The PDK used here is ASAP7 with modified .lib files: the timing, capacitance and power values were changed, while the .lef, .gds and wire RC files are unchanged. All results below are for the modified .lib, and differ from what the original PDK gives.

## src/rtl/fib_bcd_converter_pkg.sv

```systemverilog
// Shared definitions for the fibonacci BCD conversion stage:
// FSM state encodings and the default widths used by both core and converter.
package fib_bcd_converter_pkg;

   localparam logic [1:0] ST_IDLE  = 2'd0;
   localparam logic [1:0] ST_SHIFT = 2'd1;
   localparam logic [1:0] ST_DONE  = 2'd2;

   localparam int DEF_IN_SIZE = 32;
   localparam int DEF_DIGITS  = 10;

endpackage

```

## src/rtl/fib_bcd_converter_bcd_digit_adj.sv

```systemverilog
// Double-dabble digit correction: add 3 to a BCD digit of 5 or more so the
// following left shift carries correctly into the next decimal digit.
module bcd_digit_adj (
   input  logic [3:0] d_i,
   output logic [3:0] d_o
);

   always_comb begin
      d_o = d_i;
      if (d_i >= 4'd5) begin
         d_o = d_i + 4'd3;
      end
   end

endmodule

```

## src/rtl/fib_bcd_converter.sv

```systemverilog
// Iterative binary-to-packed-BCD converter (one double-dabble shift per clock),
// captured on the rising edge of the upstream level valid, output via valid/ready.
module fib_bcd_converter
   import fib_bcd_converter_pkg::*;
#(
   parameter int in_size = DEF_IN_SIZE,
   parameter int digits  = DEF_DIGITS
) (
   input  logic                  clk,
   input  logic                  rst,
   input  logic                  in_valid,
   input  logic [in_size-1:0]    in_data,
   output logic                  busy,
   output logic                  out_valid,
   input  logic                  out_ready,
   output logic [4*digits-1:0]   bcd,
   output logic                  dropped
);

   localparam int BW = 4 * digits;
   localparam int CW = $clog2(in_size + 1);
   localparam logic [CW-1:0] LAST_CNT = CW'(in_size - 1);

   logic [1:0]          state_q, state_d;
   logic                in_valid_dly_q;
   logic [in_size-1:0]  bin_q, bin_d;
   logic [BW-1:0]       bcd_q, bcd_d;
   logic [CW-1:0]       cnt_q, cnt_d;
   logic                out_valid_q, out_valid_d;
   logic                busy_q, busy_d;
   logic                dropped_q, dropped_d;

   logic                rise;
   logic                capture;
   logic [BW-1:0]       bcd_adj;
   logic [BW+in_size-1:0] shifted;

   for (genvar g = 0; g < digits; g++) begin : g_adj
      bcd_digit_adj u_adj (
         .d_i (bcd_q[4*g +: 4]),
         .d_o (bcd_adj[4*g +: 4])
      );
   end

   assign shifted = {bcd_adj, bin_q} << 1;
   assign rise    = in_valid & ~in_valid_dly_q;
   // A completing transfer and a new edge on the same clock start the next conversion directly.
   assign capture = rise & ((state_q == ST_IDLE) | ((state_q == ST_DONE) & out_ready));

   always_comb begin
      state_d     = state_q;
      bin_d       = bin_q;
      bcd_d       = bcd_q;
      cnt_d       = cnt_q;
      out_valid_d = out_valid_q;
      busy_d      = busy_q;
      dropped_d   = dropped_q;

      case (state_q)
         ST_IDLE: begin
         end
         ST_SHIFT: begin
            bcd_d = shifted[BW+in_size-1:in_size];
            bin_d = shifted[in_size-1:0];
            cnt_d = cnt_q + CW'(1);
            if (rise) begin
               dropped_d = 1'b1;
            end
            if (cnt_q == LAST_CNT) begin
               state_d     = ST_DONE;
               out_valid_d = 1'b1;
            end
         end
         ST_DONE: begin
            if (out_ready) begin
               out_valid_d = 1'b0;
               busy_d      = 1'b0;
               state_d     = ST_IDLE;
            end else if (rise) begin
               dropped_d = 1'b1;
            end
         end
         default: begin
            state_d = ST_IDLE;
         end
      endcase

      if (capture) begin
         state_d = ST_SHIFT;
         bin_d   = in_data;
         bcd_d   = '0;
         cnt_d   = '0;
         busy_d  = 1'b1;
      end
   end

   always_ff @(posedge clk) begin
      if (rst) begin
         state_q        <= ST_IDLE;
         in_valid_dly_q <= 1'b0;
         bin_q          <= '0;
         bcd_q          <= '0;
         cnt_q          <= '0;
         out_valid_q    <= 1'b0;
         busy_q         <= 1'b0;
         dropped_q      <= 1'b0;
      end else begin
         state_q        <= state_d;
         in_valid_dly_q <= in_valid;
         bin_q          <= bin_d;
         bcd_q          <= bcd_d;
         cnt_q          <= cnt_d;
         out_valid_q    <= out_valid_d;
         busy_q         <= busy_d;
         dropped_q      <= dropped_d;
      end
   end

   assign busy      = busy_q;
   assign out_valid = out_valid_q;
   assign bcd       = bcd_q;
   assign dropped   = dropped_q;

endmodule

```

## config.mk

```make
export PLATFORM = asap7
export DESIGN_NAME = fib_bcd_converter
export DESIGN_NICKNAME = d
export VERILOG_FILES = /design/src/rtl/fib_bcd_converter_pkg.sv /design/src/rtl/fib_bcd_converter_bcd_digit_adj.sv /design/src/rtl/fib_bcd_converter.sv
export SDC_FILE = /design/constraint.sdc
export NUM_CORES = 1
export LEC_CHECK = 0
export BC_NLDM_LIB_FILES = /design/modified/asap7sc7p5t_AO_RVT_FF_nldm_211120.lib /design/modified/asap7sc7p5t_INVBUF_RVT_FF_nldm_220122.lib /design/modified/asap7sc7p5t_OA_RVT_FF_nldm_211120.lib /design/modified/asap7sc7p5t_SIMPLE_RVT_FF_nldm_211120.lib /design/modified/asap7sc7p5t_SEQ_RVT_FF_nldm_220123.lib
export BUFFER_PORTS_ARGS = -buffer_cell BUFx2_ASAP7_75t_R
export CAP_MARGIN = 15
export CORE_UTILIZATION = 57
export CORNER = BC
export CTS_CLUSTER_SIZE = 30
export DETAILED_ROUTE_END_ITERATION = 8
export HOLD_SLACK_MARGIN = 12.0
export PLACE_DENSITY = 0.81
export SLEW_MARGIN = 20
export SYNTH_ARGS = -nofsm -noshare
export SYNTH_HDL_FRONTEND = slang
export SYNTH_SLANG_ARGS = --single-unit
```

## constraint.sdc

```tcl
# times in ps, capacitances in fF
create_clock -name clk -period 210 [get_ports clk]
set_input_delay 21 -clock clk [delete_from_list [all_inputs] [get_ports clk]]
set_output_delay 21 -clock clk [all_outputs]
set_load 2 [all_outputs]
```

## asap7_excerpts/config.mk

```make
# Some lines of asap7/config.mk
# The design's config.mk overrides what is set with ?=.
export DONT_USE_CELLS          = *x1p*_ASAP7* *xp*_ASAP7*
export DONT_USE_CELLS          += SDF* ICG*
export MIN_ROUTING_LAYER       ?= M2
export MIN_CLK_ROUTING_LAYER   ?= M4
export MAX_ROUTING_LAYER       ?= M7
```

## asap7_excerpts/tech.lef

```lef
# Some lines of asap7/lef/asap7_tech_1x_201209.lef
LAYER M2
  TYPE ROUTING ;
  DIRECTION HORIZONTAL ;
  WIDTH 0.018 ;
  PITCH 0.045 0.036 ;
END M2
LAYER M3
  TYPE ROUTING ;
  DIRECTION VERTICAL ;
  PITCH 0.036 ;
  WIDTH 0.018 ;
END M3
LAYER M4
  TYPE ROUTING ;
  DIRECTION HORIZONTAL ;
  PITCH 0.048 ;
  WIDTH 0.024 ;
END M4
LAYER M5
  TYPE ROUTING ;
  DIRECTION VERTICAL ;
  PITCH 0.048 ;
  WIDTH 0.024 ;
END M5
LAYER M6
  TYPE ROUTING ;
  DIRECTION HORIZONTAL ;
  PITCH 0.064 ;
  WIDTH 0.032 ;
END M6
LAYER M7
  TYPE ROUTING ;
  DIRECTION VERTICAL ;
  PITCH 0.064 ;
  WIDTH 0.032 ;
  TYPE ROUTING ;
  DIRECTION VERTICAL ;
END M7
# Some lines of asap7/lef/asap7sc7p5t_28_R_1x_220121a.lef
SITE asap7sc7p5t
  CLASS CORE ;
  SIZE 0.054 BY 0.270 ;
END asap7sc7p5t
```

## asap7_excerpts/setRC.tcl

```tcl
# Some lines of asap7/setRC.tcl
# Resistance in kohm and capacitance in fF, per um of wire. Final timing uses extracted values instead.
set_layer_rc -layer M2 -resistance 4.62311E-02 -capacitance 1.84542E-01
set_layer_rc -layer M3 -resistance 3.63251E-02 -capacitance 1.53955E-01
set_layer_rc -layer M4 -resistance 2.03083E-02 -capacitance 1.89434E-01
set_layer_rc -layer M5 -resistance 1.93005E-02 -capacitance 1.71593E-01
set_layer_rc -layer M6 -resistance 1.18619E-02 -capacitance 1.76146E-01
set_layer_rc -layer M7 -resistance 1.25311E-02 -capacitance 1.47030E-01
set_wire_rc -signal -resistance 3.23151E-02 -capacitance 1.73323E-01
set_wire_rc -clock -resistance 5.13971E-02 -capacitance 1.44549E-01
```

## asap7_excerpts/modified/cells.lib

```liberty
/* Modified .lib (not the original ASAP7 values) */
/* Excerpt of the modified library that the flow read. It holds, for a selection of cell families,
   the type with the most instances after synthesis of the first run. Some cells of the worst setup
   path after synthesis of the first run are included. Some of that path's arcs have their delay
   table, with only the index points near the path's slews and loads. Where several tables fit an
   arc's edges, the slowest sets its delay; tables that set no delay on this path are left out. The
   other tables are samples, cut to their first index points. Units and nominal conditions, the same
   in each file, are given once. Other cells, attributes and tables are omitted. */
/* /design/modified/asap7sc7p5t_AO_RVT_FF_nldm_211120.lib (modified) */
library (asap7sc7p5t_AO_RVT_FF_nldm_211120) {
  delay_model : table_lookup;
  capacitive_load_unit (1,ff);
  leakage_power_unit : "1pW";
  time_unit : "1ps";
  voltage_unit : "1V";
  nom_voltage : 0.77;
  lu_table_template (delay_template_7x7_x1) {
    variable_1 : input_net_transition;
    variable_2 : total_output_net_capacitance;
  }
  cell (AO21x1_ASAP7_75t_R) {
    area : 0.08748;
    leakage_power () {
      value : 217.34;
    }
    pin (Y) {
      direction : output;
      function : "(A1 * A2) + (B)";
      timing () {
        related_pin : "A1";
        timing_sense : positive_unate;
        timing_type : combinational;
        cell_rise (delay_template_7x7_x1) {
          index_1 ("5, 10, 20");
          index_2 ("0.72, 1.44, 2.88");
          values ( \
            "12.5516, 14.8671, 19.0145", \
            "13.4453, 15.7646, 19.9065", \
            "14.925, 17.2868, 21.4727" \
          );
        }
      }
    }
    pin (A1) {
      direction : input;
      capacitance : 0.682009;
    }
    pin (A2) {
      direction : input;
      capacitance : 0.69759;
    }
    pin (B) {
      direction : input;
      capacitance : 0.697909;
    }
  }
}
/* /design/modified/asap7sc7p5t_INVBUF_RVT_FF_nldm_220122.lib (modified) */
library (asap7sc7p5t_INVBUF_RVT_FF_nldm_211120) {
  lu_table_template (delay_template_7x7_x1) {
    variable_1 : input_net_transition;
    variable_2 : total_output_net_capacitance;
  }
  cell (BUFx2_ASAP7_75t_R) {
    area : 0.0729;
    leakage_power () {
      value : 148.733;
    }
    pin (Y) {
      direction : output;
      function : "A";
    }
    pin (A) {
      direction : input;
      capacitance : 0.628976;
    }
  }
  cell (BUFx3_ASAP7_75t_R) {
    area : 0.08748;
    pin (Y) {
      direction : output;
      function : "A";
      timing () {
        related_pin : "A";
        timing_sense : positive_unate;
        timing_type : combinational;
        cell_fall (delay_template_7x7_x1) {
          index_1 ("10, 20, 40");
          index_2 ("11.52, 23.04, 46.08");
          values ( \
            "19.9317, 27.8399, 43.4172", \
            "22.6273, 30.5292, 46.09", \
            "26.9141, 34.8534, 50.4224" \
          );
        }
      }
    }
    pin (A) {
      direction : input;
      capacitance : 0.755929;
    }
  }
  cell (INVx1_ASAP7_75t_R) {
    area : 0.04374;
    leakage_power () {
      value : 74.6911;
    }
    pin (Y) {
      direction : output;
      function : "!A";
    }
    pin (A) {
      direction : input;
      capacitance : 0.635856;
    }
  }
  cell (INVx2_ASAP7_75t_R) {
    area : 0.05832;
    pin (Y) {
      direction : output;
      function : "!A";
      timing () {
        related_pin : "A";
        timing_sense : negative_unate;
        timing_type : combinational;
        cell_fall (delay_template_7x7_x1) {
          index_1 ("40, 80");
          index_2 ("2.88, 5.76");
          values ( \
            "16.9213, 24.6244", \
            "21.3719, 31.6099" \
          );
        }
      }
    }
    pin (A) {
      direction : input;
      capacitance : 1.22802;
    }
  }
}
/* /design/modified/asap7sc7p5t_OA_RVT_FF_nldm_211120.lib (modified) */
library (asap7sc7p5t_OA_RVT_FF_nldm_211120) {
  lu_table_template (delay_template_7x7_x1) {
    variable_1 : input_net_transition;
    variable_2 : total_output_net_capacitance;
  }
  power_lut_template (power_template_7x7_x1) {
    variable_1 : input_transition_time;
    variable_2 : total_output_net_capacitance;
  }
  cell (OA21x2_ASAP7_75t_R) {
    area : 0.10206;
    leakage_power () {
      value : 265.2;
    }
    pin (Y) {
      direction : output;
      function : "(A1 * B) + (A2 * B)";
      timing () {
        related_pin : "A1";
        timing_sense : positive_unate;
        timing_type : combinational;
        cell_fall (delay_template_7x7_x1) {
          index_1 ("20, 40");
          index_2 ("1.44, 2.88, 5.76");
          values ( \
            "26.3311, 29.5457, 34.8633", \
            "30.8502, 34.1692, 39.6546" \
          );
        }
      }
      timing () {
        related_pin : "A2";
        timing_sense : positive_unate;
        timing_type : combinational;
        cell_rise (delay_template_7x7_x1) {
          index_1 ("10, 20, 40");
          index_2 ("1.44, 2.88");
          values ( \
            "21.5704, 24.8711", \
            "25.1144, 28.4066", \
            "29.9632, 33.3412" \
          );
        }
      }
      internal_power () {
        related_pin : "B";
        when : "(!A1 * A2)";
        rise_power (power_template_7x7_x1) {
          index_1 ("5, 10, 20");
          index_2 ("1.44, 2.88");
          values ( \
            "0.218889, 0.229019", \
            "0.212941, 0.222399", \
            "0.208147, 0.214914" \
          );
        }
      }
    }
    pin (A1) {
      direction : input;
      capacitance : 0.729661;
    }
    pin (A2) {
      direction : input;
      capacitance : 0.765218;
    }
    pin (B) {
      direction : input;
      capacitance : 0.750859;
    }
  }
  cell (OAI22x1_ASAP7_75t_R) {
    area : 0.1458;
    pin (Y) {
      direction : output;
      function : "(!A1 * !A2) + (!B1 * !B2)";
      timing () {
        related_pin : "B1";
        timing_sense : negative_unate;
        timing_type : combinational;
        when : "(A1 * A2 * !B2)";
        cell_rise (delay_template_7x7_x1) {
          index_1 ("20, 40, 80");
          index_2 ("0.72, 1.44");
          values ( \
            "15.9691, 18.6749", \
            "19.8823, 23.1319", \
            "25.7057, 29.7275" \
          );
        }
      }
    }
    pin (A1) {
      direction : input;
      capacitance : 1.41322;
    }
    pin (A2) {
      direction : input;
      capacitance : 1.57552;
    }
    pin (B1) {
      direction : input;
      capacitance : 1.30318;
    }
    pin (B2) {
      direction : input;
      capacitance : 1.47413;
    }
  }
}
/* /design/modified/asap7sc7p5t_SIMPLE_RVT_FF_nldm_211120.lib (modified) */
library (asap7sc7p5t_SIMPLE_RVT_FF_nldm_250407) {
  lu_table_template (delay_template_7x7) {
    variable_1 : input_net_transition;
    variable_2 : total_output_net_capacitance;
  }
  power_lut_template (power_template_7x7) {
    variable_1 : input_transition_time;
    variable_2 : total_output_net_capacitance;
  }
  cell (AND3x1_ASAP7_75t_R) {
    area : 0.08748;
    cell_leakage_power : 178.616;
    leakage_power () {
      value : 178.616;
    }
    pin (Y) {
      direction : output;
      function : "(A * B * C)";
      timing () {
        related_pin : "A";
        timing_sense : positive_unate;
        timing_type : combinational;
        cell_rise (delay_template_7x7) {
          index_1 ("5, 10");
          index_2 ("0.72, 1.44");
          values ( \
            "14.5913, 16.9628", \
            "15.7546, 18.1128" \
          );
        }
      }
      internal_power () {
        related_pin : "C";
        rise_power (power_template_7x7) {
          index_1 ("5, 10");
          index_2 ("0.72, 1.44, 2.88");
          values ( \
            "0.496111, 0.509584, 0.525842", \
            "0.481482, 0.49481, 0.511118" \
          );
        }
      }
    }
    pin (A) {
      direction : input;
      capacitance : 0.810119;
    }
    pin (B) {
      direction : input;
      capacitance : 0.759434;
    }
    pin (C) {
      direction : input;
      capacitance : 0.800317;
    }
  }
  cell (NAND2x1_ASAP7_75t_R) {
    area : 0.08748;
    cell_leakage_power : 108.804;
    leakage_power () {
      value : 108.804;
    }
    pin (Y) {
      direction : output;
      function : "(!A) + (!B)";
      timing () {
        related_pin : "A";
        timing_sense : negative_unate;
        timing_type : combinational;
        cell_rise (delay_template_7x7) {
          index_1 ("5, 10, 20");
          index_2 ("0.72, 1.44");
          values ( \
            "7.91004, 9.95234", \
            "9.58186, 11.6364", \
            "12.5402, 14.9847" \
          );
        }
      }
    }
    pin (A) {
      direction : input;
      capacitance : 1.19767;
    }
    pin (B) {
      direction : input;
      capacitance : 1.19941;
    }
  }
  cell (NOR3x1_ASAP7_75t_R) {
    area : 0.16038;
    cell_leakage_power : 133.338;
    leakage_power () {
      value : 133.338;
    }
    pin (Y) {
      direction : output;
      function : "(!A * !B * !C)";
      timing () {
        related_pin : "A";
        timing_sense : negative_unate;
        timing_type : combinational;
        cell_rise (delay_template_7x7) {
          index_1 ("5, 10");
          index_2 ("0.72, 1.44, 2.88");
          values ( \
            "6.35263, 8.30716, 12.0647", \
            "7.64283, 9.62355, 13.3916" \
          );
        }
      }
    }
    pin (A) {
      direction : input;
      capacitance : 1.85145;
    }
    pin (B) {
      direction : input;
      capacitance : 1.80147;
    }
    pin (C) {
      direction : input;
      capacitance : 1.75079;
    }
  }
  cell (OR4x1_ASAP7_75t_R) {
    area : 0.10206;
    cell_leakage_power : 118.142;
    leakage_power () {
      value : 118.142;
    }
    pin (Y) {
      direction : output;
      function : "(A) + (B) + (C) + (D)";
      timing () {
        related_pin : "A";
        timing_sense : positive_unate;
        timing_type : combinational;
        cell_rise (delay_template_7x7) {
          index_1 ("5, 10, 20");
          index_2 ("0.72, 1.44, 2.88");
          values ( \
            "9.46495, 11.4192, 15.0843", \
            "10.8173, 12.7739, 16.4497", \
            "12.6815, 14.6772, 18.3842" \
          );
        }
      }
    }
    pin (A) {
      direction : input;
      capacitance : 0.591237;
    }
    pin (B) {
      direction : input;
      capacitance : 0.552281;
    }
    pin (C) {
      direction : input;
      capacitance : 0.551101;
    }
    pin (D) {
      direction : input;
      capacitance : 0.567399;
    }
  }
  cell (XNOR2x2_ASAP7_75t_R) {
    area : 0.16038;
    cell_leakage_power : 223.829;
    leakage_power () {
      value : 223.829;
    }
    pin (Y) {
      direction : output;
      function : "(A * B) + (!A * !B)";
      timing () {
        related_pin : "A";
        timing_sense : non_unate;
        timing_type : combinational;
        cell_rise (delay_template_7x7) {
          index_1 ("5, 10");
          index_2 ("1.44, 2.88, 5.76");
          values ( \
            "28.2, 31.2837, 36.82", \
            "29.7714, 32.8624, 38.3931" \
          );
        }
      }
    }
    pin (A) {
      direction : input;
      capacitance : 1.39609;
    }
    pin (B) {
      direction : input;
      capacitance : 1.3085;
    }
  }
}
/* /design/modified/asap7sc7p5t_SEQ_RVT_FF_nldm_220123.lib (modified) */
library (asap7sc7p5t_SEQ_RVT_FF_nldm_220123) {
  lu_table_template (delay_template_7x7) {
    variable_1 : input_net_transition;
    variable_2 : total_output_net_capacitance;
  }
  power_lut_template (passive_power_template_7x1) {
    variable_1 : input_transition_time;
  }
  cell (DFFHQNx1_ASAP7_75t_R) {
    area : 0.2916;
    leakage_power () {
      value : 305.917;
    }
    pin (QN) {
      direction : output;
      function : "IQN";
      timing () {
        related_pin : "CLK";
        timing_sense : non_unate;
        timing_type : rising_edge;
        cell_rise (delay_template_7x7) {
          index_1 ("5, 10, 20");
          index_2 ("2.88, 5.76");
          values ( \
            "49.7635, 60.4299", \
            "51.5645, 62.2549", \
            "54.6047, 65.2729" \
          );
        }
      }
    }
    pin (CLK) {
      direction : input;
      capacitance : 0.469809;
      internal_power () {
        when : "(!D * !QN)";
        fall_power (passive_power_template_7x1) {
          index_1 ("5, 10");
          values ( \
            "0.547454, 0.543034" \
          );
        }
      }
    }
    pin (D) {
      direction : input;
      capacitance : 0.559215;
    }
    ff (IQN,IQNN) {
      clocked_on : "CLK";
      next_state : "!D";
    }
  }
}
```

Results with the modified .lib:
-- Cells and area after synthesis of the first run, for the excerpt's cell types
- cells by type (cell ; count ; total area (um^2)):
    DFFHQNx1 ; 84 ; 24.494
    OA21x2 ; 64 ; 6.532
    INVx1 ; 46 ; 2.012
    AND3x1 ; 43 ; 3.762
    NAND2x1 ; 33 ; 2.887
    OAI22x1 ; 31 ; 4.520
    AO21x1 ; 24 ; 2.100
    BUFx2 ; 22 ; 1.604
    OR4x1 ; 13 ; 1.327
    BUFx3 ; 6 ; 0.525
    NOR3x1 ; 1 ; 0.160
    XNOR2x2 ; 1 ; 0.160
    INVx2 ; 1 ; 0.058
    types not in the excerpt (13) ; 119 ; 13.603
    all cells ; 488 ; 63.744

-- Cell delays on the worst setup path before layout of the first run
No wires, ideal clock.
- path type: register to register
- clock arrival at the launching flip-flop: 0.0 ps
- arcs (cell ; pins ; transitions ; input slew (ps) ; fanout ; load capacitance (fF) ; arc delay (ps)):
    DFFHQNx1 ; CLK->QN ; rise->rise ; 0.0 ; 6 ; 5.11 ; 56.2
    INVx2 ; A->Y ; rise->fall ; 44.9 ; 4 ; 4.31 ; 21.4
    OA21x2 ; A1->Y ; fall->fall ; 26.8 ; 4 ; 3.57 ; 32.4
    BUFx3 ; A->Y ; fall->fall ; 17.7 ; 10 ; 13.03 ; 23.0
    OAI22x1 ; B1->Y ; fall->rise ; 21.3 ; 1 ; 0.77 ; 16.4
    OA21x2 ; A2->Y ; rise->rise ; 24.9 ; 1 ; 0.56 ; 24.3
- data arrival time: 173.8 ps
- data required time: 192.1 ps
- setup slack: 18.3 ps

Results with the modified .lib:
==> summary.txt, run 1 <==
Run status
  – Status: complete, but fails checks
  – Violated checks: negative setup slack

Layout
  – Util after Layout: 71.0%
  – Fillcell total: 522
  – Final Instance Area: 76.7 µm²
  – Synth-to-Final Area Change: 20.4%
  – Inserted Diodes: 0
  – Net count reported at finish: 665
  – Share of cells above drive strength 1: 45.8%
  – Commonest non-fill, non-tap cells in the layout: BUFx2, DFFHQNx1, OA21x2
  – Post-Layout Cell Count: 709
  – Most common cell after layout, fill and taps aside: BUFx2

Die
  – Num rows: 38
  – Die Area: 158 µm²
  – Die X: 12.6 µm
  – Die height: 12.6 µm
  – Initial Util: 59.0%
  – # IOs: 79
  – Core ar.: 108 µm²

Placed design
  – Dpl hpwl: 845 µm
  – IO buf count: 78
  – Placement Cell Area: 70.6 µm²
  – Dpl ws: 6.58 ps
  – Placed Instances: 626
  – GP Congestion: 0.535

Synth
  – Leading area contributor after synthesis: DFFHQNx1
  – Syn Inst Count: 488
  – Netlist cell types: 26
  – Post-synthesis average cell area: 0.131 µm²
  – Ranking of synthesized cells by area: DFFHQNx1, OA21x2, OAI22x1
  – Syn nets: 524
  – Main synth FF type: DFFHQNx1
  – Top cell type's share of synthesized area: 38.4%
  – Ys async rst share: 0%
  – Register area share after synthesis: 38.4%
  – Ys Warns: 1
  – Synthesized cell area: 63.7 µm²
  – Flops & latches, synth: 84

Clock tree
  – Htree depth: 3
  – Clock tree buffer depth: 2
  – # clock sinks: 84
  – Clock Latency Late Sink: 42 ps
  – CTS root buf: BUFx2
  – TritonCTS clock tree: built
  – Clock-pin slew on the worst setup and hold paths: 25 ps
  – Inserted Clock Buffers: 9

Setup path
  – Critical path endpoint category: flop
  – Critical R2R Capture: bcd[18]
  – Startpoint Class: flop
  – CP arrival: 240 ps
  – R2R setup slack: -3 ps
  – FF-to-FF Start: state_q[0]
  – Critical path required time: 237 ps
  – R2r worst-path depth: 5
  – Crit Path Max Fanout: 33
  – Critical path type: flop to flop

Hold path
  – Hold path depth: 4
  – HP Class: primary input to flop
  – WHS Endpoint: bin_q[11]
  – Hold Startpoint: in_data[11]

Drt
  – Routed len/inst: 1.86 µm
  – First-iteration detailed-routing DRC count: 158
  – Vias/cell: 7.20
  – DRC violations left: 0
  – TritonRoute pass-1 iters: 3
  – DRT Wirelength: 1320 µm
  – Total number of vias: 5108
  – Final ANT Viol Nets: 0

Timing
  – Fin worst setup slack: -2.69 ps
  – Final cycle utilization of the critical path: 101%
  – Slew Limit Headroom: 74.6%
  – Highest clock rate: 4700 MHz
  – Measured slew at the worst slew-check pin: 81.3 ps
  – RSZ-0062 raised after global routing: no
  – Final setup viols: 5
  – Max-slew violations: 0
  – Final hold vios: 0
  – Clock skew: 4.00 ps
  – Tmin final: 213 ps

Power
  – Cell Pwr Density: 13400 nW/µm²
  – Overall power: 1030 µW
  – Maximum vdd drop: 5.80 mV
  – LEAKAGE: 0.0999 µW

Global routing
  – Largest net degree at the start of global routing: 37
  – Global-route wire length before repair: 2150 µm
  – Total congestion overflow: 0
  – Vias in the first global route: 4705
  – GRT Overall Usage: 10.0%

Job
  – Max Cap Viol: 0
## cell usage after synthesis (all sizes together) (2+ instances only)
cell type  number
AND3           43
NAND2          34
OR3            12
AND2           28
AOI21          23
OA211          13
AOI211         10
OA21           64
DFFHQN         84
OR4            13
AO21           24
INV            47
AO32           10
OAI22          31
NOR2            2
OAI21          13
BUF            34
## sequential cells by signal, summed over array words and instances, names as in the netlist
| signal | count |
|---|---|
| in_valid_dly_q | 1 |
| dropped | 1 |
| bcd | 40 |
| bin_q | 32 |
| cnt_q | 6 |
| out_valid | 1 |
| busy | 1 |
| state_q | 2 |
## cells by family after synthesis
logic type             synth area share (%)
XOR/XNOR                              0.503
buffers and inverters                  7.96
AND/OR/NAND/NOR                        18.9
flip-flops                             38.4
AO/OA/AOI/OAI                          34.2
## repair_timing
action,CTS,global route
hold buffers,57,11
resized for setup,0,1
setup buffers,0,0
endpoints found under the hold margin,39,11
endpoints found under the setup margin,0,21
## metal layers
layer | share of wire [%] | vias up | track usage (%) | wire length, µm
M1 | - | 2011 | - | -
M2 | 38 | 2751 | 23.7 | 502
M3 | 48 | 287 | 19.1 | 638
M4 | 9.2 | 59 | 2.29 | 121
M5 | 4.2 | 0 | 3.99 | 55
M6 | 0 | 0 | 0 | 0
M7 | 0 | - | 0 | 0
## worst max path at each step
| stage | start | end | slack [ps] | depth (start not counted) |
|---|---|---|---|---|
| detailed placement | state_q[0] | bin_q[12] | 7 | 5 |
| CTS | state_q[0] | bcd[18] | 1 | 5 |
| global placement | state_q[0] | bin_q[10] | 12 | 5 |
| floorplan | state_q[0] | bin_q[2] | 18 | 5 |
| global route | state_q[1] | bcd[30] | 0.1 | 5 |
| finish | state_q[0] | bcd[18] | -3 | 5 |
## report_power, final
part	internal, µW	switching, µW	leakage [µW]	total [µW]
logic	106	137	0.0705	243
registers	476	32.4	0.0280	508
clock network	83.6	192	0.00138	276
total	665	362	0.0999	1030
## worst max-delay path: stages (launching register included)
cell	delay [ps]
DFFHQNx2	62
INVx3	20
AND2x2	21
BUFx6f	16
OA211x2	52
AOI211x1	12
## stage by stage
| stage | hold WS (ps) | setup TNS (ps) |
|---|---|---|
| after global routing | 12.0 | 0 |
| after detailed placement | 31.4 | 0 |
| after floorplan | 14.2 | 0 |
| final | 13.3 | -3.67 |
| after global placement | 31.6 | 0 |
| after CTS | 12.0 | 0 |
## area by class of cell
type	instances	area (µm²)	area share, %
timing repair buffer	164	12.6	16.4
multi-input combinational	323	34.2	44.5
clock buffer	13	1.05	1.37
inverter	47	2.08	2.72
clock inverter	2	0.146	0.190
tap	76	2.22	2.89
sequential	84	24.5	31.9
No activity file was read; power rests on OpenSTA's default activity.
==> run 2: changes to the inputs <==
--- a/config.mk
+++ b/config.mk
@@ -13,6 +13,7 @@
 export CTS_CLUSTER_SIZE = 30
 export DETAILED_ROUTE_END_ITERATION = 8
 export HOLD_SLACK_MARGIN = 12.0
+export MAX_ROUTING_LAYER = M5
 export PLACE_DENSITY = 0.81
 export SLEW_MARGIN = 20
 export SYNTH_ARGS = -nofsm -noshare
Results with the modified .lib:
==> run 2 against run 1 <==
  * The flow still finishes with violations (negative setup slack)
  * Critical endpoint is now bin_q[23]
  * Clock skew down 0.39 ps
  * Largest cell class unchanged
  * Non-clock buffer count increased by 9
  * Combinational power up 2%
  * Count of clock-buffer cells in the layout did not move
  * Routed wire length increased by 1.6%
  * Sequential share of layout area down 0.35 points
==> summary.txt, run 2 (synthesis gave the netlist of run 1 again) <==
Run status
  – Status: complete, but fails checks (unchanged)
  – Violated checks: negative setup slack (unchanged)

Hold path
  – HP Class: primary input to flop (unchanged)

Drt
  – DRC violations left: 0 (unchanged)
  – M2 Wirelength: 489 µm (was 502 µm)
  – Total number of vias: 5120 (was 5108)
  – TritonRoute pass-1 iters: 4 (was 3)
  – Max Used Layer: M5 (unchanged)
  – DRT Wirelength: 1340 µm (was 1320 µm)
  – Final ANT Viol Nets: 0 (unchanged)
  – Vias/cell: 7.14 (was 7.20)
  – M3 Routed Length: 672 µm (was 638 µm)
  – Routed len/inst: 1.87 µm (was 1.86 µm)
  – First-iteration detailed-routing DRC count: 118 (was 158)
  – Routed wire length on M4: 132 µm (was 121 µm)

Placed design
  – Dpl hpwl: 849 µm (was 845 µm)
  – GP Congestion: 0.561 (was 0.535)
  – Placed Instances: 626 (unchanged)
  – IO buf count: 78 (unchanged)

Layout
  – Util after Layout: 71.8% (was 71.0%)
  – Synth-to-Final Area Change: 21.7% (was 20.4%)
  – Net count reported at finish: 674 (was 665)
  – Largest register FFs: 40 (unchanged)
  – Share of cells above drive strength 1: 46.5% (was 45.8%)
  – Post-Layout Cell Count: 717 (was 709)
  – Inserted Diodes: 0 (unchanged)
  – Commonest non-fill, non-tap cells in the layout: BUFx2, DFFHQNx1, OA21x2 (unchanged)
  – Most common cell after layout, fill and taps aside: BUFx2 (unchanged)

Global routing
  – Vias in the first global route: 4693 (was 4705)
  – GRT Overall Usage: 13.0% (was 10.0%)
  – Global-route wire length before repair: 2140 µm (was 2150 µm)
  – Total congestion overflow: 0 (unchanged)
  – Largest net degree at the start of global routing: 37 (unchanged)

Job
  – Max Cap Viol: 0 (unchanged)

Die
  – Die Area: 158 µm² (unchanged)
  – Num rows: 38 (unchanged)
  – Core ar.: 108 µm² (unchanged)
  – Initial Util: 59.0% (unchanged)
  – Die X: 12.6 µm (unchanged)
  – # IOs: 79 (unchanged)
  – Die height: 12.6 µm (unchanged)

Setup path
  – Critical path endpoint category: flop (unchanged)
  – CP arrival: 244 ps (was 240 ps)
  – Crit Path Max Fanout: 24 (was 33)
  – R2r worst-path depth: 6 (was 5)
  – Crit path from: state_q[0] (unchanged)
  – Critical R2R Capture: bin_q[23] (was bcd[18])
  – Critical path required time: 244 ps (was 237 ps)
  – FF-to-FF Start: state_q[0] (unchanged)
  – Startpoint Class: flop (unchanged)
  – R2R setup slack: -0.9 ps (was -3 ps)
  – CP Capture Point: bin_q[23] (was bcd[18])
  – Critical path type: flop to flop (unchanged)

Timing
  – Final cycle utilization of the critical path: 100% (was 101%)
  – Highest clock rate: 4740 MHz (was 4700 MHz)
  – Final hold vios: 0 (unchanged)
  – RSZ-0062 raised after global routing: no (unchanged)
  – Final setup viols: 4 (was 5)
  – Slew Limit Headroom: 76.0% (was 74.6%)
  – Setup TNS: -2.84 ps (was -3.67 ps)
  – Clock skew: 3.61 ps (was 4.00 ps)
  – Tmin final: 211 ps (was 213 ps)
  – Measured slew at the worst slew-check pin: 76.7 ps (was 81.3 ps)
  – Fin worst setup slack: -0.852 ps (was -2.69 ps)
  – Max-slew violations: 0 (unchanged)

Clock tree
  – Htree depth: 3 (unchanged)
  – # clock sinks: 84 (unchanged)
  – Clock-pin slew on the worst setup and hold paths: 23 ps (was 25 ps)
  – Clock Latency Late Sink: 42 ps (about the same)
  – Clock tree buffer depth: 2 (unchanged)
  – Inserted Clock Buffers: 9 (unchanged)
  – TritonCTS clock tree: built (unchanged)
  – CTS root buf: BUFx2 (unchanged)

Power
  – LEAKAGE: 0.101 µW (was 0.0999 µW)
  – Maximum vdd drop: 7.10 mV (was 5.80 mV)
  – Cell Pwr Density: 13500 nW/µm² (was 13400 nW/µm²)
==> run 2: through the flow <==
stage                     cell area (µm²)  hold slack [ps]  setup WS (ps)  total power, µW
after floorplan                      63.7             14.2           18.3              707
after global placement               70.6             31.6           12.1              740
after detailed placement             70.6             31.4           7.47              743
after CTS                            75.9             12.1           6.00             1040
after global routing                 77.6             12.8           2.12             1080
final                                77.6             15.4         -0.852             1050
==> run 2: worst min-delay path by stage <==
stage / startpoint / end / slack [ps] / depth (start not counted)
after floorplan: rst / out_valid / 14 / 1
after global placement: rst / out_valid / 32 / 2
after detailed placement: rst / out_valid / 31 / 2
after CTS: in_data[20] / bin_q[20] / 12 / 4
after global routing: out_ready / busy / 13 / 4
final: rst / out_valid / 15 / 5
==> run 2: area by class of cell <==
cell class | instances | area [µm²]
Clock inverter | 1 | 0.0729
Clock buffer | 13 | 1.22
Sequential cell | 84 | 24.5
Fill cell | 538 | 30.4
Timing Repair Buffer | 173 | 13.3
Multi-Input combinational cell | 323 | 34.2
Inverter | 47 | 2.10
Tap cell | 76 | 2.22
==> run 2: critical path: stages (launching register included) <==
cell	delay (ps)
DFFHQNx2	65
INVx4	17
BUFx3	15
NAND2x2	11
BUFx6f	19
OAI22x1	25
OA21x2	27
==> run 2: report_power, final <==
| group | switching [µW] | internal [µW] | total [µW] | leakage (µW) |
|---|---|---|---|---|
| combinational | 138 | 108 | 247 | 0.0718 |
| sequential | 32.7 | 475 | 508 | 0.0280 |
| clock | 190 | 102 | 292 | 0.00160 |
==> run 2: timing repair <==
item                                    4_1_cts  5_1_grt
resized for setup                             0        2
endpoints found under the setup margin        0        9
setup buffers                                 0        5
hold buffers                                 55       17
hold endpoints to repair                     39       17
==> run 2: layer usage <==
| layer | GRT usage, % | up-vias |
|---|---|---|
| M1 | - | 2028 |
| M3 | 20.2 | 285 |
| M7 | - | - |
| M6 | - | 0 |
| M2 | 22.2 | 2751 |
| M5 | 2.80 | 0 |
| M4 | 3.35 | 56 |
==> run 3: changes to the inputs <==
--- a/config.mk
+++ b/config.mk
@@ -5,6 +5,7 @@
 export SDC_FILE = /design/constraint.sdc
 export NUM_CORES = 1
 export LEC_CHECK = 0
+export ABC_CLOCK_PERIOD_IN_PS = 210
 export BC_NLDM_LIB_FILES = /design/modified/asap7sc7p5t_AO_RVT_FF_nldm_211120.lib /design/modified/asap7sc7p5t_INVBUF_RVT_FF_nldm_220122.lib /design/modified/asap7sc7p5t_OA_RVT_FF_nldm_211120.lib /design/modified/asap7sc7p5t_SIMPLE_RVT_FF_nldm_211120.lib /design/modified/asap7sc7p5t_SEQ_RVT_FF_nldm_220123.lib
 export BUFFER_PORTS_ARGS = -buffer_cell BUFx2_ASAP7_75t_R
 export CAP_MARGIN = 15
==> constraint.sdc (replaced) <==
# times in ps, capacitances in fF
create_clock -name clk -period 210 [get_ports clk]
set_input_delay 63 -clock clk [delete_from_list [all_inputs] [get_ports clk]]
set_output_delay 63 -clock clk [all_outputs]
set_load 2 [all_outputs]
Results with the modified .lib:
==> run 3 against run 2 <==
  * The run now ends clean
  * Final area down 1.6%
  * Core utilization down 1.1 points
  * Register-to-register slack better by 6 ps
  * First-iteration DRC count down 24%
  * Global-route usage down 0.17 points
  * Maximum frequency up 2.9%
  * Critical path type unchanged
  * Critical endpoint is now bcd[34]
  * Largest power group unchanged
==> summary.txt, run 3 (synthesis gave the netlist of run 1 again) <==
Timing
  – Tmin final: 205 ps (was 211 ps)
  – Final hold vios: 0 (unchanged)
  – Slew Limit Headroom: 83.5% (was 76.0%)
  – Final cycle utilization of the critical path: 97.6% (was 100%)
  – Clock skew: 3.78 ps (was 3.61 ps)
  – Setup TNS: 0 ps (was -2.84 ps)
  – Final setup viols: 0 (was 4)
  – Max-slew violations: 0 (unchanged)
  – Measured slew at the worst slew-check pin: 52.9 ps (was 76.7 ps)
  – Highest clock rate: 4880 MHz (was 4740 MHz)
  – Hold Slack: 25.4 ps (was 15.4 ps)

Setup path
  – Bufs and invs on worst path: 2 (was 3)
  – Worst path slowest cell: DFFHQNx2 (unchanged)
  – Worst-path cell chain: INVx3 > AND2x2 > BUFx3 > OA211x2 > AOI211x1 (was INVx4 > BUFx3 > NAND2x2 > BUFx6f > OAI22x1 > OA21x2)
  – Critical R2R Capture: bcd[34] (was bin_q[23])
  – Crit Path Max Fanout: 16 (was 24)
  – Critical path required time: 244 ps (about the same)
  – CP Capture Point: bcd[34] (was bin_q[23])
  – Critical path endpoint category: flop (unchanged)
  – CP max stage delay: 64 ps (was 65 ps)
  – CP arrival: 238 ps (was 244 ps)
  – Critical path type: flop to flop (unchanged)
  – CP top delay family: flip-flops (unchanged)
  – WP depth: 5 (was 6)
  – FF-to-FF Start: state_q[0] (unchanged)
  – R2r worst-path depth: 5 (was 6)
  – R2R setup slack: 5 ps (was -0.9 ps)
  – Startpoint Class: flop (unchanged)
  – Crit path from: state_q[0] (unchanged)

Drt
  – DRT Wirelength: 1290 µm (was 1340 µm)
  – Vias/cell: 7.24 (was 7.14)
  – TritonRoute pass-1 iters: 4 (unchanged)
  – Total number of vias: 4937 (was 5120)
  – Final ANT Viol Nets: 0 (unchanged)
  – Routed len/inst: 1.90 µm (was 1.87 µm)
  – DRC violations left: 0 (unchanged)
  – First-iteration detailed-routing DRC count: 90 (was 118)

Global routing
  – Largest net degree at the start of global routing: 38 (was 37)
  – Total congestion overflow: 0 (unchanged)
  – GRT Overall Usage: 12.8% (was 13.0%)
  – Global-route wire length before repair: 2110 µm (was 2140 µm)
  – Vias in the first global route: 4584 (was 4693)

Clock tree
  – # clock sinks: 84 (unchanged)
  – CTS root buf: BUFx2 (unchanged)
  – Htree depth: 3 (unchanged)
  – Clock-pin slew on the worst setup and hold paths: 25 ps (was 23 ps)
  – Clock tree buffer depth: 2 (unchanged)
  – Clock Latency Late Sink: 42 ps (about the same)
  – Inserted Clock Buffers: 9 (unchanged)
  – TritonCTS clock tree: built (unchanged)

Layout
  – Register area: 24.8 µm² (was 24.5 µm²)
  – Most common cell after layout, fill and taps aside: BUFx2 (unchanged)
  – Fillcell total: 565 (was 538)
  – Share of cells above drive strength 1: 48.2% (was 46.5%)
  – Multi-input gate area: 34.2 µm² (unchanged)
  – Synth-to-Final Area Change: 19.8% (was 21.7%)
  – Largest register FFs: 40 (unchanged)
  – Inserted Diodes: 0 (unchanged)
  – Net count reported at finish: 637 (was 674)
  – Commonest non-fill, non-tap cells in the layout: BUFx2, OA21x2, DFFHQNx1 (was BUFx2, DFFHQNx1, OA21x2)

Power
  – Maximum vdd drop: 6.36 mV (was 7.10 mV)
  – Overall power: 1060 µW (was 1050 µW)
  – Gate power share: 22.7% (was 23.6%)
  – Switch share: 34.5% (about the same)
  – Int Pwr: 697 µW (was 685 µW)
  – Sw Pwr: 367 µW (was 362 µW)
  – Cell Pwr Density: 13900 nW/µm² (was 13500 nW/µm²)
  – Sequential power share: 47.3% (was 48.5%)
  – Clk pwr share: 30.0% (was 27.9%)
  – LEAKAGE: 0.108 µW (was 0.101 µW)

Placed design
  – Dpl hpwl: 891 µm (was 849 µm)
  – IO buf count: 78 (unchanged)
  – GP Congestion: 0.603 (was 0.561)

Hold path
  – HP Class: primary input to flop (unchanged)

Job
  – Max Cap Viol: 0 (unchanged)

Die
  – Num rows: 38 (unchanged)
  – Core ar.: 108 µm² (unchanged)
  – Die Area: 158 µm² (unchanged)
  – Initial Util: 59.0% (unchanged)
  – Die height: 12.6 µm (unchanged)
  – Die X: 12.6 µm (unchanged)
  – # IOs: 79 (unchanged)

Run status
  – Status: completed (was complete, but fails checks)
## run 3: changes by cell type in the layout (fill, tap and decap cells not counted), moves of 7 or more
cell      change
BUFx2        -72
BUFx3        +30
DFFHQNx1     -22
DFFHQNx2     +22
INVx1         -7
## run 3: worst register-to-register path: stages (launching register included)
cell and delay [ps]:
DFFHQNx2 64, INVx3 23, AND2x2 23, BUFx3 21, OA211x2 54, AOI211x1 12
## run 3: repair_timing
action                                  in CTS  in global routing
hold buffers                                 0                  0
gates resized for setup                     19                 12
setup buffers                                2                 28
endpoints found under the hold margin        0                  0
endpoints found under the setup margin      13                 23
## run 3: worst min path at each step
stage	start	end	cells past startpoint
3_5_place_dp	out_valid	out_valid	2
3_3_place_gp	out_valid	out_valid	2
6_report	rst	out_valid	2
5_1_grt	rst	out_valid	2
2_1_floorplan	out_valid	out_valid	2
4_1_cts	rst	out_valid	2
## run 3: cell type report
| type | count | share of cell area [%] |
|---|---|---|
| multi-input combinational | 323 | 44.8 |
| sequential | 84 | 32.5 |
| timing repair buffer | 136 | 14.9 |
| tap | 76 | 2.90 |
| inverter | 47 | 2.88 |
| clock buffer | 14 | 1.79 |
| clock inverter | 2 | 0.210 |
## run 3: metal layers
metal / part of all wire (%) / wire [µm] / track usage (%) / vias up
M1: - / - / - / 1956
M2: 40 / 516 / 23.3 / 2643
M3: 48 / 623 / 19.2 / 289
M4: 9.3 / 120 / 3.35 / 49
M5: 2.6 / 34 / 2.26 / 0
M6: 0 / 0 / - / 0
M7: 0 / 0 / - / -
## run 3: power groups by stage
stage / combinational [µW] / clock [µW] / sequential, µW
6_report: 242 / 319 / 503
5_1_grt: 251 / 339 / 505
4_1_cts: 231 / 322 / 506
3_5_place_dp: 228 / 0 / 523
3_3_place_gp: 227 / 0 / 523
2_1_floorplan: 184 / 0 / 523
## run 3: through the flow
step	std cells	instance area [µm²]	setup slack [ps]	utilization (%)
floorplan	488	63.7	18.3	-
global placement	636	71.7	5.14	66.4
detailed placement	636	71.7	4.15	66.4
CTS	654	73.7	0.0284	68.2
global route	682	76.4	-0.447	70.7
finish	682	76.4	5.08	70.7
